<file path="config.mk">
export PLATFORM = ihp-sg13g2
export DESIGN_NAME = tcrc32_fcs_append
export DESIGN_NICKNAME = d
export VERILOG_FILES = /design/src/rtl/tcrc_pkg.sv /design/src/rtl/fcs_lane_mux.sv /design/src/rtl/tcrc32_fcs_append.sv
export SDC_FILE = /design/constraint.sdc
export NUM_CORES = 1
export LEC_CHECK = 0
export BUFFER_PORTS_ARGS = -buffer_cell sg13g2_buf_2
export CAP_MARGIN = 15
export CELL_PAD_IN_SITES_DETAIL_PLACEMENT = 1
export CELL_PAD_IN_SITES_GLOBAL_PLACEMENT = 1
export CORE_MARGIN = 17
export CORE_UTILIZATION = 44
export CTS_BUF_LIST = sg13g2_buf_4
export DETAILED_ROUTE_END_ITERATION = 8
export HOLD_SLACK_MARGIN = 0.06
export PLACE_DENSITY = 0.94
export SYNTH_ARGS = -nofsm -noshare
export SYNTH_HDL_FRONTEND = slang
export SYNTH_SLANG_ARGS = --single-unit
</file>
<file path="constraint.sdc">
create_clock -name i_clk -period 2.9 [get_ports i_clk]
set_clock_uncertainty 0.05 [all_clocks]
set_input_delay 0.87 -clock i_clk [delete_from_list [all_inputs] [get_ports i_clk]]
set_output_delay 0.87 -clock i_clk [all_outputs]
set_load 0.005 [all_outputs]
</file>
<file path="src/rtl/tcrc_pkg.sv">
// Shared types, constants and helpers for the tcrc32 FCS append stage.
package tcrc_pkg;
  localparam int unsigned LANES     = 32;
  localparam int unsigned TW        = 5;
  localparam int unsigned FCS_BYTES = 4;

  typedef logic [7:0] byte_lane_t;

  typedef enum logic {PASS, SPILL} fcs_state_t;

  // Valid-byte count from tag; a zero tag means a full 32-byte beat.
  function automatic logic [5:0] tag2len(input logic [TW-1:0] tag);
    return (tag == '0) ? 6'd32 : {1'b0, tag};
  endfunction

  // FCS bytes go out least-significant CRC byte first.
  function automatic byte_lane_t fcs_byte(input logic [31:0] crc, input logic [1:0] idx);
    case (idx)
      2'd0:    return crc[7:0];
      2'd1:    return crc[15:8];
      2'd2:    return crc[23:16];
      default: return crc[31:24];
    endcase
  endfunction
endpackage

</file>
<file path="src/rtl/fcs_lane_mux.sv">
// Merges the 4 FCS bytes into an eop beat behind its last valid byte and
// produces the overflow bytes for the spill beat. Purely combinational.
module fcs_lane_mux
  import tcrc_pkg::*;
(
  input  logic [255:0] data,
  input  logic [5:0]   n,
  input  logic [31:0]  crc,
  output logic [255:0] merged,
  output logic [31:0]  spill_word,
  output logic [2:0]   spill_cnt
);

  int unsigned len;

  // Lane 0 sits at the top of the beat; lanes past the FCS are forced to 0.
  always_comb begin
    merged     = '0;
    spill_word = '0;
    spill_cnt  = '0;
    len        = 32'(n);
    for (int unsigned l = 0; l < LANES; l++) begin
      if (l < len)
        merged[8*(LANES-1-l) +: 8] = data[8*(LANES-1-l) +: 8];
      else if (l < len + FCS_BYTES)
        merged[8*(LANES-1-l) +: 8] = fcs_byte(crc, 2'(l - len));
    end
    if (len > LANES - FCS_BYTES) begin
      spill_cnt = 3'(len - (LANES - FCS_BYTES));
      for (int unsigned j = 0; j < FCS_BYTES; j++) begin
        if (j < 32'(spill_cnt))
          spill_word[8*(FCS_BYTES-1-j) +: 8] = fcs_byte(crc, 2'(LANES - len + j));
      end
    end
  end

endmodule

</file>
<file path="src/rtl/tcrc32_fcs_append.sv">
// Appends the 4-byte FCS after the last valid byte of each frame, emitting a
// single spill beat when the FCS does not fit in the eop beat.
module tcrc32_fcs_append #(
  parameter int DW         = 256,
  parameter int TW         = 5,
  parameter int CRC_INVERT = 0
) (
  input  logic          i_clk,
  input  logic          i_areset_n,
  input  logic          i_valid,
  input  logic [DW-1:0] i_data256,
  input  logic [TW-1:0] i_tag,
  input  logic          i_sop,
  input  logic          i_eop,
  input  logic          i_crc_valid,
  input  logic [31:0]   i_crc,
  output logic          o_valid,
  output logic [DW-1:0] o_data256,
  output logic [TW-1:0] o_tag,
  output logic          o_sop,
  output logic          o_eop,
  output logic          o_err_overrun,
  output logic          o_err_proto
);
  import tcrc_pkg::*;

  fcs_state_t  state;
  logic        frame_open;
  logic [31:0] spill_word_q;
  logic [2:0]  spill_cnt_q;

  logic [5:0]    len;
  logic          fits;
  logic [31:0]   crc_eff;
  logic [DW-1:0] merged;
  logic [31:0]   spill_word;
  logic [2:0]    spill_cnt;

  // CRC actually appended: zero when unqualified, optionally inverted.
  always_comb begin
    len  = tag2len(i_tag);
    fits = (len <= 6'(LANES - FCS_BYTES));
    if (!i_crc_valid)
      crc_eff = '0;
    else if (CRC_INVERT != 0)
      crc_eff = ~i_crc;
    else
      crc_eff = i_crc;
  end

  fcs_lane_mux u_mux (
    .data       (i_data256),
    .n          (len),
    .crc        (crc_eff),
    .merged     (merged),
    .spill_word (spill_word),
    .spill_cnt  (spill_cnt)
  );

  // Output register, PASS/SPILL state, frame tracking and sticky error flags.
  always_ff @(posedge i_clk or negedge i_areset_n) begin
    if (!i_areset_n) begin
      state         <= PASS;
      frame_open    <= 1'b0;
      spill_word_q  <= '0;
      spill_cnt_q   <= '0;
      o_valid       <= 1'b0;
      o_data256     <= '0;
      o_tag         <= '0;
      o_sop         <= 1'b0;
      o_eop         <= 1'b0;
      o_err_overrun <= 1'b0;
      o_err_proto   <= 1'b0;
    end else begin
      o_valid   <= 1'b0;
      o_data256 <= '0;
      o_tag     <= '0;
      o_sop     <= 1'b0;
      o_eop     <= 1'b0;
      case (state)
        SPILL: begin
          // Input beats in this slot are dropped and do not touch frame tracking.
          o_valid      <= 1'b1;
          o_data256    <= {spill_word_q, {(DW-32){1'b0}}};
          o_tag        <= TW'(spill_cnt_q);
          o_eop        <= 1'b1;
          spill_word_q <= '0;
          spill_cnt_q  <= '0;
          state        <= PASS;
          if (i_valid)
            o_err_overrun <= 1'b1;
        end
        default: begin
          if (i_valid) begin
            if ((i_sop && frame_open) || (!i_sop && !frame_open) || (i_eop && !i_crc_valid))
              o_err_proto <= 1'b1;
            if (i_eop)
              frame_open <= 1'b0;
            else if (i_sop)
              frame_open <= 1'b1;
            o_valid <= 1'b1;
            o_sop   <= i_sop;
            if (!i_eop) begin
              o_data256 <= i_data256;
            end else begin
              o_data256 <= merged;
              if (fits) begin
                o_tag <= TW'(len + 6'(FCS_BYTES));
                o_eop <= 1'b1;
              end else begin
                spill_word_q <= spill_word;
                spill_cnt_q  <= spill_cnt;
                state        <= SPILL;
              end
            end
          end
        end
      endcase
    end
  end

endmodule
</file>
Word level (Yosys, flattened, before mapping)

Index checks and enable logic that the tools add are counted.

Bits in registers: 303
Bits of input ports: 299
Output and inout port bits: 266
Word-level logic and storage cells: 383

$add $sub $neg: 39
Order comparisons: 70
Equal/unequal tests: 73
Muxes and demuxes: 137
Bitwise gates (word level): 1
Reduce and logical (&&, ||, !) cells: 52

Operators with widths:

| cell                  | number |
|---|---|
| $pmux W8 S3           | 36 |
| $mux W256             | 3 |
| $mux W8               | 68 |
| $lt A5 B32 Y1 const A | 16 |
| $lt A4 B32 Y1 const A | 8 |
| $mux W32              | 6 |
| $lt A3 B32 Y1 const A | 4 |
| $lt A5 B6 Y1 const A  | 16 |
| $eq A2 B1 Y1 const B  | 36 |
| $eq A2 B2 Y1 const B  | 36 |
| $logic_not A2 Y1      | 36 |
| $lt A1 B32 Y1 const A | 2 |
| $lt A2 B32 Y1 const A | 2 |
| $lt A4 B6 Y1 const A  | 8 |
| $sub A1 B2 Y2 const A | 17 |
| $sub A2 B2 Y2 const A | 16 |
| $lt A3 B6 Y1 const A  | 4 |
| $mux W5               | 4 |
| $mux W3               | 5 |
| $mux W1               | 14 |
| $lt A1 B6 Y1 const A  | 2 |
| $lt A2 B6 Y1 const A  | 2 |
| $reduce_and A3 Y1     | 3 |
| $add A6 B3 Y7 const B | 1 |
| 17 further kinds      | 27 |

Longest topological paths before layout

Gate-level depths: netlist (run 1).

Word-level depth: 12
Depth in mapped cells: 9
Depth with buffers taken out: 4

Cells and area by module

A second synthesis (run 1) with hierarchy kept.

Cells, all modules: 2,338
Area total of the unflattened synthesis: 34,004.9 um2

Modules (own cells, without submodules):

| module            | times used | cells each | area each (um2) | seq. area each (um2) |
|---|---|---|---|---|
| tcrc32_fcs_append | 1          | 1,382      | 24,519.8        | 14,843.6 |
| fcs_lane_mux      | 1          | 956        | 9,485.1         | 0.0 |

Worst setup path after synthesis (run 1)

No wires, ideal clock.

Path kind: input to register
Start: in i_tag[1]
End: reg o_data256[246]
Setup time: 128 ps
Data arrival time: 1,718 ps
Data required time: 2,722 ps
Slack: 1,004 ps
Cell stages on the path: 7
Path buffers: 4
Cells stage by stage: buf_8 > buf_8 > buf_4 > nor4_1 > buf_1 > mux2_1 > o21ai_1

Word-level cells in the longest chain between the ends: 10
Elaborated cells on any way between the ends: 15
Classes of those cells: add/sub: 2; order compare: 2; eq/ne: 2; mux: 7; reduce/logical: 2

Ends and longest elaborated chain:

| element                                                               | line                     | RTL |
|---|---|---|
| from (decl)                                                           | tcrc32_fcs_append.sv:12  | `input logic [TW-1:0] i_tag,` |
| $logic_not A5 Y1                                                      | tcrc_pkg.sv:13           | `return (tag == '0) ? 6'd32 : {1'b0, tag};` |
| $mux W6 (*)                                                           | tcrc_pkg.sv:13           |  |
| parallel branches: the longest is 4 deep, another holds $lt A1 B32 Y1 | --                       |  |
| $mux W8 (*)                                                           | fcs_lane_mux.sv:23       | `if (l < len)` |
| $mux W256 (*)                                                         | tcrc32_fcs_append.sv:103 | `if (!i_eop) begin` |
| $mux W256 (*)                                                         | tcrc32_fcs_append.sv:94  | `if (i_valid) begin` |
| $mux W256 (*)                                                         | tcrc32_fcs_append.sv:80  | `case (state)` |
| to (signal assigned)                                                  | tcrc32_fcs_append.sv:84  | `o_data256 <= {spill_word_q, {(DW-32){1'b0}}};` |
| to (signal assigned)                                                  | tcrc32_fcs_append.sv:104 | `o_data256 <= i_data256;` |
| to (signal assigned)                                                  | tcrc32_fcs_append.sv:106 | `o_data256 <= merged;` |
| to (decl)                                                             | tcrc32_fcs_append.sv:18  | `output logic [DW-1:0] o_data256,` |

Mark *: on every way between the ends.
A chain may end at the register's enable or synchronous reset.

Worst setup path after layout (run 1)

Start: in i_tag[2]
End: reg o_data256[107]

Word-level cells in the longest chain between the ends: 10
Elaborated cells on any way between the ends: 15
Classes of those cells: add/sub: 2; order compare: 2; eq/ne: 2; mux: 7; reduce/logical: 2

Ends and longest elaborated chain:

| element                                                               | line |
|---|---|
| $logic_not A5 Y1                                                      | tcrc_pkg.sv:13 |
| $mux W6 (*)                                                           | tcrc_pkg.sv:13 |
| parallel branches: the longest is 4 deep, another holds $lt A5 B32 Y1 | -- |
| $mux W8 (*)                                                           | fcs_lane_mux.sv:23 |
| $mux W256 (*)                                                         | tcrc32_fcs_append.sv:103 |
| $mux W256 (*)                                                         | tcrc32_fcs_append.sv:94 |
| $mux W256 (*)                                                         | tcrc32_fcs_append.sv:80 |

Marks and branches as above.

==> results of run 1 <==
==> power breakdown <==
| part | total [mW] | switching [mW] | internal [mW] |
|---|---|---|---|
| Combinational | 1.04 | 0.607 | 0.437 |
| Sequential | 5.99 | 0.0638 | 5.93 |
| Clock | 1.95 | 1.08 | 0.868 |
| Total | 8.99 | 1.75 | 7.23 |
==> cells by family (layout without fill, tap and decap cells) <==
group	Yosys count	in the layout	share of synthesized area, %
AND/OR/NAND/NOR	501	501	16.6
XOR/XNOR	6	6	0.328
multiplexers	45	45	5.49
buffers and inverters	168	875	5.94
flip-flops	303	303	56.0
AO/OA/AOI/OAI	376	376	15.7
==> state kept, by name, summed over array words and instances (netlist names) <==
signal,flops
o_data256,256
spill_word_q,32
o_tag,5
spill_cnt_q,3
frame_open,1
o_eop,1
o_err_overrun,1
o_err_proto,1
o_sop,1
o_valid,1
state,1
==> synthesized netlist by cell type, types with 7 or more instances <==
master / n / area, um^2
or2_1: 10 / 90.7
and2_1: 32 / 290
o21ai_1: 110 / 998
dfrbpq_1: 303 / 14800
nand4_1: 26 / 283
nor2_1: 82 / 595
nand2b_1: 9 / 81.6
a21oi_2: 13 / 189
a21o_1: 182 / 2310
nand3b_1: 12 / 152
buf_8: 8 / 189
inv_1: 26 / 142
nand2_2: 7 / 76.2
buf_1: 73 / 530
nand2_1: 125 / 907
buf_2: 44 / 399
mux2_1: 13 / 236
a22oi_1: 16 / 174
nor3_1: 83 / 753
buf_4: 11 / 160
a21oi_1: 54 / 490
mux4_1: 32 / 1220
nand3_1: 90 / 816
==> worst paths after layout <==
path	startpoint	to	slack, ns	cells after the start
setup / recovery	i_tag[2]	o_data256[107]	0.59	7
hold / removal	spill_word_q[18]	o_data256[242]	0.23	2
setup reg to reg	state	o_data256[204]	1.10	7
hold reg to reg	spill_word_q[18]	o_data256[242]	0.23	2
max in group asynchronous	i_areset_n	o_data256[92]	1.37	5
min in group asynchronous	i_areset_n	o_data256[47]	0.62	1
==> worst min-delay path: stages (launching register included) <==
cell and delay (ns):
dfrbpq_1 0.18, nand2_1 0.05, o21ai_1 0.05
==> metal layers <==
metal | GRT usage (%) | share of wire [%]
Metal2 | 36.5 | 51
Metal3 | 22.7 | 44
Metal4 | 0.868 | 5.1
Metal5 | 0.0177 | 0.090
==> metrics by stage <==
| stage | cell area [um^2] | hold slack, ns | power, mW | setup slack (ns) | utilization, % |
|---|---|---|---|---|---|
| final | 32800 | 0.228 | 8.99 | 0.585 | 55.3 |
| after global routing | 32800 | 0.252 | 9.21 | 0.577 | 55.3 |
| after CTS | 32800 | 0.237 | 8.95 | 0.669 | 55.3 |
| after detailed placement | 31600 | 0.227 | 7.09 | 0.225 | 53.4 |
| after global placement | 31600 | 0.222 | 7.04 | 0.338 | 53.4 |
| after floorplan | 26500 | 0.213 | 6.50 | 1.00 | - |
==> cell type report <==
cell class	count	area (um^2)
Fill cell	3931	26400
Sequential cell	303	14800
Multi-Input combinational cell	928	10100
Timing Repair Buffer	749	6510
Clock buffer	65	943
Clock inverter	32	207
Inverter	29	163
==> metrics.cfg, run 1 <==
[critical_path]
crit_required_ns=3.11
cpLargestDelayFamily=simple AND/OR/NAND/NOR gates
cpMaxStageDelayCell=nor4_2
cpPeakStageDelay_ns=0.49
crit_path_end_kind=flop
path_buf_inv=3
arrival_ns=2.53
cpMostUsedCell=buf_2
worstSetupPathType=in2reg
critPathLaunchType=input port
crit_fanout=8
crit_chain=buf_2, buf_1, buf_2, nand4_1, nor4_2, o21ai_1, a21oi_1

[clock_network]
cts.sinks=303
clk_path_buf_depth=3
htreeDepth=3
cts_buffers=61
postCtsSetupBuffers=0
tritoncts=built
hold_buffers=0
ctsRootBufferMaster=buf_4
insertion_delay_ns=0.41
cts_resized=0
clk_pin_slew_worst_paths_ns=0.05

[synthesis]
yosys.cell_types.count=37
yosysSeqAreaShare_pct=56.0
synth_ff_type=dfrbpq_1
syn_nets=1698
syn_inst=1399
yosysWarningCount=1
syn_area_mm2=0.0265
ys_ff_latch=303
avgSynthCellArea_um2=19.0

[routing]
metal4_length_um=4670
wl_metal2_um=47300
drc=0
drtIter0Drc=1128
first_pass_iters=5
wirelength_um=92400
via_per_inst=6.76
wire_per_inst_um=43.9
vias=14200
postRouteAntennaNets=0
route.metal3.wl_um=40300

[timing]
tightest_slew_ns=0.674
post-route-min-period_ns=2.31
final.period_utilization_pct=79.8
timing.fmax_mhz=432
hold_viol_final=0
fin_tns_setup_ns=0
setup_viol=0
slew_viol_final=0
slew_headroom_pct=73.1
grt_setup_unrepaired=false
fanout_violations=0

[grt]
antenna_found_initial=0
overflow=0
grt_pass1_wl_um=127000
grt_usage_pct=14.7
grt_max_degree=9
grt_pass1_vias=14500

[place]
port-buffer-count=564
post-dp-hpwl_um=76100
place_inst=2009
gp_congestion=0.612

[run_status]
outcome=finished clean

[die]
initial_core_util_pct=44.8
die-width_um=280
fp-row-count=64
die_y_um=280
dieArea_mm2=0.0781
n_tap_cell=0
fp.coreArea_mm2=0.0592
ioPinCount=565

[finish]
final_common_cell=buf_2
layout.cells.non_filler=2106
fin_nets=2371
syn_to_final_growth_pct=23.5
mostFrequentLayoutCells=buf_2 (579), dfrbpq_1 (303), a21o_1 (182), buf_1 (168), nand2_1 (125)
drive_gt1_share_pct=32.9
diodes=0

[run]
drv_cap=0

[power_and_ir_drop]
vdd_ir_drop_max_uv=3940
p_leak_nw=1630
p_per_area_mw_per_mm2=274

[min_path]
hold_class=reg2reg

Note: power is estimated with default switching activity, not from simulation.
==> run 2, diff against run 1 <==
CORE_UTILIZATION = 41   (was 44)
PLACE_DENSITY = 0.88   (was 0.94)
clock period = 2.33 ns   (was 2.9 ns; I/O delays follow)
==> metrics.cfg, run 2 (synthesis gave the netlist of run 1 again) <==
[run_status]
outcome=finished clean

[power_and_ir_drop]
seq_power_share_pct=66.7
p_switching_mw=2.17
swShare_pct=19.4
p_leak_nw=1860
vdd_ir_drop_max_uv=5360
pwr-share-comb_pct=11.8
power.internal_mw=9.01
power_frac_clock_pct=21.5
p_per_area_mw_per_mm2=337

[grt]
grt_usage_pct=13.8
antenna_found_initial=0
overflow=0
grt_pass1_wl_um=128000
grt_max_degree=9
grt_pass1_vias=14300

[clock_network]
cts_buffers=63
tritoncts=built
ctsRootBufferMaster=buf_4
clk_pin_slew_worst_paths_ns=0.05
cts_resized=0
postCtsSetupBuffers=0
clk_path_buf_depth=3
htreeDepth=3
hold_buffers=0
cts.sinks=303
insertion_delay_ns=0.43

[timing]
slew_viol_final=0
timing.fmax_mhz=559
fanout_violations=0
setup_viol=0
post-route-min-period_ns=1.79
tightest_slew_ns=0.611
fin_tns_setup_ns=0
hold_ws_ns=0.240
hold_viol_final=0
grt_setup_unrepaired=false
slew_headroom_pct=75.6
final.period_utilization_pct=76.8

[critical_path]
rr_endpoint=o_data256[40]
startpoint=i_tag[0]
worstRegToRegCells=6
critPathLaunchType=input port
crit_fanout=8
path_buf_inv=4
cp_num_cells=8
crit_required_ns=2.58
crit_path_end_kind=flop
cpMaxStageDelayCell=buf_1
endpoint=o_data256[179]
cpPeakStageDelay_ns=0.22
worstSetupPathType=in2reg
r2r_start=state
cpMostUsedCell=buf_1
cpLargestDelayFamily=buffers and inverters
crit_chain=buf_2, buf_1, buf_1, buf_1, mux4_1, nand2_2, nor3_1, a21o_1
arrival_ns=2.04
rrSetupSlack_ns=0.71

[place]
post-dp-hpwl_um=75700
port-buffer-count=564
gp_congestion=0.626

[routing]
wl_metal2_um=46700
vias=13900
drc=0
route.metal3.wl_um=41300
via_per_inst=6.46
metal4_length_um=2860
wirelength_um=90900
first_pass_iters=4
drtIter0Drc=1100
wire_per_inst_um=42.4
postRouteAntennaNets=0

[die]
fp-row-count=66
dieArea_mm2=0.0832
die_y_um=288
die-width_um=288
n_tap_cell=0
initial_core_util_pct=41.9
fp.coreArea_mm2=0.0633
ioPinCount=565

[min_path]
min_delay_path_depth=1
hold_class=reg2reg

[finish]
final_common_cell=buf_2
biggestRegsByFlops=o_data256: 256 flops, spill_word_q: 32 flops, o_tag: 5 flops
diodes=0
syn_to_final_growth_pct=24.9
fin_nets=2412
mostFrequentLayoutCells=buf_2 (582), dfrbpq_1 (303), buf_1 (200), a21o_1 (182), nand2_1 (125)
fillers=4278
regMostFlops=o_data256
largest_reg_flops=256
drive_gt1_share_pct=32.2

[run]
drv_cap=0

==> run 2: final cells by class <==
class / count / area, um^2 / share of cell area (%)
Sequential cell: 303 / 14800 / 44.8
Timing Repair Buffer: 788 / 6890 / 20.8
Multi-Input combinational cell: 928 / 10100 / 30.5
Inverter: 29 / 163 / 0.493
Clock inverter: 34 / 196 / 0.591
Clock buffer: 65 / 943 / 2.85
==> run 2: how the worst min path moves through the flow <==
stage,end,slack [ns],start
after global routing,o_err_overrun,0.25,o_err_overrun
after detailed placement,o_err_overrun,0.23,o_err_overrun
after CTS,o_err_overrun,0.24,o_err_overrun
after floorplan,o_data256[254],0.21,spill_word_q[30]
after global placement,o_err_overrun,0.22,o_err_overrun
final,o_err_overrun,0.24,o_err_overrun
==> run 2: layer usage <==
layer   up-vias  GRT usage, %  part of all wire, %
Metal1     6641             -                    -
Metal2     6853          33.7                   51
Metal3      377          22.4                   45
Metal4        6         0.338                  3.1
Metal5        -             0                0.057
==> run 2: per-stage QoR <==
stage	util (%)	instances	power (mW)	setup WS (ns)	instance area (um^2)
2_1_floorplan	-	1399	8.09	0.605	26500
3_3_place_gp	50.5	2048	8.80	0.195	32000
3_5_place_dp	50.5	2048	8.85	0.122	32000
4_1_cts	52.3	2147	11.2	0.564	33100
5_1_grt	52.3	2147	11.5	0.489	33100
6_report	52.3	2147	11.2	0.540	33100
==> run 2: power groups by stage <==
stage | logic [mW] | clock network [mW] | registers (mW)
4_1_cts | 1.31 | 2.39 | 7.46
3_3_place_gp | 1.26 | 0 | 7.54
5_1_grt | 1.41 | 2.63 | 7.47
6_report | 1.32 | 2.40 | 7.46
2_1_floorplan | 0.547 | 0 | 7.54
3_5_place_dp | 1.30 | 0 | 7.55
